==> config.mk <==
export PLATFORM = ihp-sg13g2
export DESIGN_NAME = o_ddr_tx_ctrl
export DESIGN_NICKNAME = d
export VERILOG_FILES = /design/src/rtl/o_ddr_tx_ctrl.sv
export SDC_FILE = /design/constraint.sdc
export NUM_CORES = 1
export LEC_CHECK = 0
export BUFFER_PORTS_ARGS = -buffer_cell sg13g2_buf_4
export CORE_AREA = 18 18 81 84
export CTS_BUF_LIST = sg13g2_buf_2
export DETAILED_ROUTE_END_ITERATION = 7
export DIE_AREA = 0 0 99 102
export SETUP_SLACK_MARGIN = 0.4
export SYNTH_ARGS = -nofsm -noshare
export SYNTH_HDL_FRONTEND = slang
export SYNTH_SLANG_ARGS = --single-unit
==> constraint.sdc <==
create_clock -name C -period 1.3 [get_ports C]
set_clock_uncertainty 0.15 [all_clocks]
set_input_delay 0.13 -clock C [delete_from_list [all_inputs] [get_ports C]]
set_output_delay 0.13 -clock C [all_outputs]
set_load 0.02 [all_outputs]
==> src/rtl/o_ddr_tx_ctrl.sv <==
// Serializes parallel words into 2-bit pairs for an O_DDR output register, with optional link training.
// Optional training burst support is built when O_DDR_TX_CTRL_TRAIN_EN is defined.
module o_ddr_tx_ctrl #(
    parameter int WIDTH        = 8,
    parameter int TRAIN_CYCLES = 16
) (
    input  logic             C,
    input  logic             R,
    input  logic [WIDTH-1:0] DIN,
    input  logic             DIN_VALID,
    output logic             DIN_READY,
    input  logic             TRAIN_REQ,
    output logic [1:0]       D,
    output logic             E,
    output logic             BUSY,
    output logic             TRAIN_DONE
);

    localparam int PAIRS = WIDTH / 2;
    localparam int MAXC  = (PAIRS > TRAIN_CYCLES) ? PAIRS : TRAIN_CYCLES;
    localparam int CW    = (MAXC > 1) ? $clog2(MAXC) : 1;
    localparam logic [CW-1:0] LAST_PAIR = CW'(PAIRS - 1);
`ifdef O_DDR_TX_CTRL_TRAIN_EN
    localparam logic [CW-1:0] LAST_TRAIN = CW'(TRAIN_CYCLES - 1);
`endif

    typedef enum logic [1:0] {
        S_IDLE  = 2'd0,
        S_SEND  = 2'd1
`ifdef O_DDR_TX_CTRL_TRAIN_EN
        ,
        S_TRAIN = 2'd2
`endif
    } state_t;

    state_t           state_q, state_d;
    logic [CW-1:0]    cnt_q, cnt_d;
    logic [WIDTH-1:0] shreg_q, shreg_d;
    logic [1:0]       d_q, d_d;
    logic             e_q, e_d;
    logic             busy_q, busy_d;
    logic             done_q, done_d;
    logic             rdy_en_q;
    logic             treq;
    logic             accept;

`ifdef O_DDR_TX_CTRL_TRAIN_EN
    assign treq = TRAIN_REQ;
`else
    logic unused_train_req;
    assign unused_train_req = TRAIN_REQ;
    assign treq = 1'b0;
`endif

    // Ready is held off for the first cycle after reset release so no word slips in mid-release.
    always_comb begin
        DIN_READY = rdy_en_q & ~treq &
                    ((state_q == S_IDLE) | ((state_q == S_SEND) & (cnt_q == LAST_PAIR)));
    end

    assign accept = DIN_READY & DIN_VALID;

    always_comb begin
        state_d = state_q;
        cnt_d   = cnt_q;
        shreg_d = shreg_q;
        d_d     = 2'b00;
        e_d     = 1'b0;
        done_d  = 1'b0;
        if (accept) begin
            state_d = S_SEND;
            cnt_d   = '0;
            shreg_d = DIN >> 2;
            d_d     = DIN[1:0];
            e_d     = 1'b1;
        end else begin
            case (state_q)
                S_IDLE: begin
`ifdef O_DDR_TX_CTRL_TRAIN_EN
                    if (treq) begin
                        state_d = S_TRAIN;
                        cnt_d   = '0;
                        d_d     = 2'b01;
                        e_d     = 1'b1;
                    end
`endif
                end
                S_SEND: begin
                    if (cnt_q == LAST_PAIR) begin
                        state_d = S_IDLE;
                        cnt_d   = '0;
`ifdef O_DDR_TX_CTRL_TRAIN_EN
                        // A request held during the word starts training right after its last pair.
                        if (treq) begin
                            state_d = S_TRAIN;
                            d_d     = 2'b01;
                            e_d     = 1'b1;
                        end
`endif
                    end else begin
                        cnt_d   = cnt_q + CW'(1);
                        d_d     = shreg_q[1:0];
                        shreg_d = shreg_q >> 2;
                        e_d     = 1'b1;
                    end
                end
`ifdef O_DDR_TX_CTRL_TRAIN_EN
                S_TRAIN: begin
                    if (cnt_q == LAST_TRAIN) begin
                        state_d = S_IDLE;
                        cnt_d   = '0;
                        done_d  = 1'b1;
                    end else begin
                        cnt_d = cnt_q + CW'(1);
                        d_d   = 2'b01;
                        e_d   = 1'b1;
                    end
                end
`endif
                default: begin
                    state_d = S_IDLE;
                    cnt_d   = '0;
                end
            endcase
        end
        busy_d = (state_d != S_IDLE);
    end

    always_ff @(posedge C or negedge R) begin
        if (!R) begin
            state_q  <= S_IDLE;
            cnt_q    <= '0;
            shreg_q  <= '0;
            d_q      <= 2'b00;
            e_q      <= 1'b0;
            busy_q   <= 1'b0;
            done_q   <= 1'b0;
            rdy_en_q <= 1'b0;
        end else begin
            state_q  <= state_d;
            cnt_q    <= cnt_d;
            shreg_q  <= shreg_d;
            d_q      <= d_d;
            e_q      <= e_d;
            busy_q   <= busy_d;
            done_q   <= done_d;
            rdy_en_q <= 1'b1;
        end
    end

    assign D          = d_q;
    assign E          = e_q;
    assign BUSY       = busy_q;
    assign TRAIN_DONE = done_q;

endmodule

==> metrics.md <==
| Metric | Value |
|---|---|
| Outcome | finished clean |
| Min Tclk post-route | 1.21 ns |
| Worst setup startpoint | cnt_q[2]$_DFFE_PN0P_ |
| RSZ-0062 raised after global routing | true |
| Synth area leaders | dfrbpq_1 (57%), mux2_1 (18%), a21o_1 (3.2%) |
| Yosys reg bits | 14 |
| Gate count of the mapped netlist | 57 |
| Final Cycle Share | 93.4% |
| H-tree levels | 1 |
| Wirelength, routed | 2.01 mm |
| Total power divided by cell area | 977 nW/um^2 |
| Final hold viol count | 0 |
| CP Data Arrival Time | 0.93 ns |
| Share of layout cells above drive strength 1 | 34.9% |
| Mux share of post-synthesis cell area | 18.2% |
| MaxCap Viol Count | 0 |
| Synth top area share | 57.4% |
| CTS buffer count | 3 |
| Final nets | 99 |
| Crit path max fanout | 2 |
| TAP cells | 0 |
| Post-layout util | 39.7% |
| Core area | 4010 um^2 |
| Overall Global Routing Usage | 3.12% |
| Max-slew headroom | 90.8% |
| R2R setup slack | 0.17 ns |
| Clk slew on worst S/H paths | 0.08 ns |
| Origin of the critical flop-to-flop path | cnt_q[2]$_DFFE_PN0P_ |
| Setup Slack @ Placement | 0.193 ns |
| Synth Net Count | 69 |
| Vias in the first global route | 524 |
| Initial Utilization | 29.8% |
| Global-route wire length before repair | 3.30 mm |
| Setup crit start kind | flip-flop |
| Area leader, netlist | dfrbpq_1 |
| 1st-iter DRT viols | 31 |
| Final worst-path setup slack | 0.0863 ns |
| Leak | 0.162 uW |
| Most common cell after layout, fill and taps aside | buf_4 |
| Reg-to-reg critical path endpoint | shreg_q[3]$_DFFE_PN0P_ |
| Drt drc | 0 |
| Critical path class | reg -> out |
| Ant diodes | 0 |
| Area grow syn2layout | 33.3% |
| Pin count of the biggest net entering global routing | 9 |
| Commonest cells after routing, fill and taps aside | buf_4 (15), mux2_1 (12), dfrbpq_1 (11), buf_2 (7), buf_1 (5) |
| Die width | 99 um |
| Simple-gate share of the synthesized area | 12.0% |
| Die Height | 102 um |
| Gr ovfl total | 0 |
| DR vias | 459 |
| Compound-cell area share of the yosys netlist | 7.75% |
| Later-pin clock latency in the skew report | 0.17 ns |
| Worst VDD drop | 0.00821 V |
| Post-synthesis sequential area ratio | 57.4% |
| Root Driver | buf_2 |
| Layout fillers | 250 |
| Worst-case clock buffer depth | 2 |
| Post-route ant nets | 0 |
| Critical path endpoint | DIN_READY |
| Drt first pass iters | 4 |
| FP Rows | 17 |
| Final setup viols | 0 |
| Initial antenna violation count | 0 |
| Mean Syn Cell Area | 20.9 um^2 |
| Slew Limit Fails | 0 |
| Largest family of logic cells by synthesized area | multiplexers |
| FMAX | 0.824 GHz |
| HP Class | in -> reg |
| Max-fanout violation count | 0 |
| CTS tree | done |
| Synth unique cells | 19 |
| YS warnings | 1 |
| Worst Tran Pin Value | 0.232 ns |
| Worst EP required | 1.02 ns |
| Top-level port count | 18 |
| Clk sinks | 14 |
| FF-to-FF path depth | 6 |
| Sum Neg Setup Slack | 0 ns |
| Endpoint type of the worst setup path | output pin |
| Port Buffer Count | 15 |
| Gpl congestion | 0.471 |
| Die area | 10100 um^2 |
| Post-DR wirelength/cell | 23.3 um |
| Post-synthesis cell area | 1190 um^2 |
| Xor and xnor area share after synthesis | 0% |
| Drt via density | 5.34 |
==> repair_timing <==
item                                    in CTS  in global routing
hold endpoints to repair                     2                  0
pin swaps                                    2                  1
resized for setup                            6                  6
hold buffers                                 2                  0
setup buffers                                6                  1
endpoints found under the setup margin      13                 15
==> cell type report <==
| type | instances | area [um^2] | share of cell area [%] |
|---|---|---|---|
| clock buffers | 4 | 36.3 | 2.28 |
| inverters | 2 | 10.9 | 0.684 |
| multi-input cells | 36 | 454 | 28.5 |
| flip-flops and latches | 14 | 691 | 43.4 |
| tie cells | 2 | 14.5 | 0.912 |
| repair buffers | 28 | 385 | 24.2 |
==> layer usage <==
metal / GRT usage [%] / vias to the layer above / wire length [um]
Metal1: - / 262 / -
Metal2: 8.93 / 193 / 1220
Metal3: 4.05 / 4 / 774
Metal4: 0 / 0 / 10
Metal5: 0 / - / 0
==> through the flow <==
| step | instance area, um^2 | total power [uW] | cells | hold slack (ns) |
|---|---|---|---|---|
| 6_report | 1590 | 1550 | 86 | 0.0567 |
| 3_5_place_dp | 1420 | 1260 | 73 | 0.142 |
| 2_1_floorplan | 1200 | 1120 | 57 | 0.0770 |
| 3_3_place_gp | 1420 | 1250 | 73 | 0.139 |
| 4_1_cts | 1550 | 1470 | 85 | 0.0522 |
| 5_1_grt | 1590 | 1630 | 86 | 0.0456 |
==> worst min path at each step <==
stage	from	to	slack [ns]	depth (start not counted)
after floorplan	R	D[0]$_DFF_PN0_	0.08	0
after global placement	cnt_q[1]$_DFFE_PN0P_	cnt_q[1]$_DFFE_PN0P_	0.14	1
after detailed placement	cnt_q[1]$_DFFE_PN0P_	cnt_q[1]$_DFFE_PN0P_	0.14	1
after CTS	DIN[6]	shreg_q[4]$_DFFE_PN0P_	0.05	3
after global routing	DIN[6]	shreg_q[4]$_DFFE_PN0P_	0.05	3
final	DIN[6]	shreg_q[4]$_DFFE_PN0P_	0.06	3
==> Yosys cell counts, drive strengths merged <==
| master | count |
|---|---|
| a21o | 3 |
| a21oi | 2 |
| and2 | 3 |
| and3 | 2 |
| buf | 3 |
| dfrbpq | 14 |
| inv | 2 |
| mux2 | 12 |
| nand2 | 5 |
| nand3 | 1 |
| nand3b | 1 |
| nor2b | 1 |
| nor3 | 1 |
| o21ai | 4 |
| or2 | 1 |
| tiehi | 1 |
| tielo | 1 |
==> critical path, cell delays in order, from the launching register on <==
cell	delay, ns
dfrbpq_2	0.20
nand3b_1	0.13
o21ai_1	0.14
buf_2	0.11
and2_1	0.11
buf_8	0.08
==> sequential cells by signal, indices dropped and copies added (netlist names) <==
signal    flops
shreg_q       6
state_q       1
cnt_q         4
rdy_en_q      1
D             2
==> logic make-up (layout without fill, tap and decap cells) <==
logic type	count (synthesis)	after routing
buffers and inverters	5	34
AND/OR/NAND/NOR	15	15
other	2	2
flip-flops	14	14
multiplexers	12	12
AO/OA/AOI/OAI	9	9
==> report_power, final <==
group	switching [uW]	internal (uW)
clock network	84.6	61.0
logic	233	373
registers	38.3	764
total	356	1200
Power figures use the tool's default switching activity.
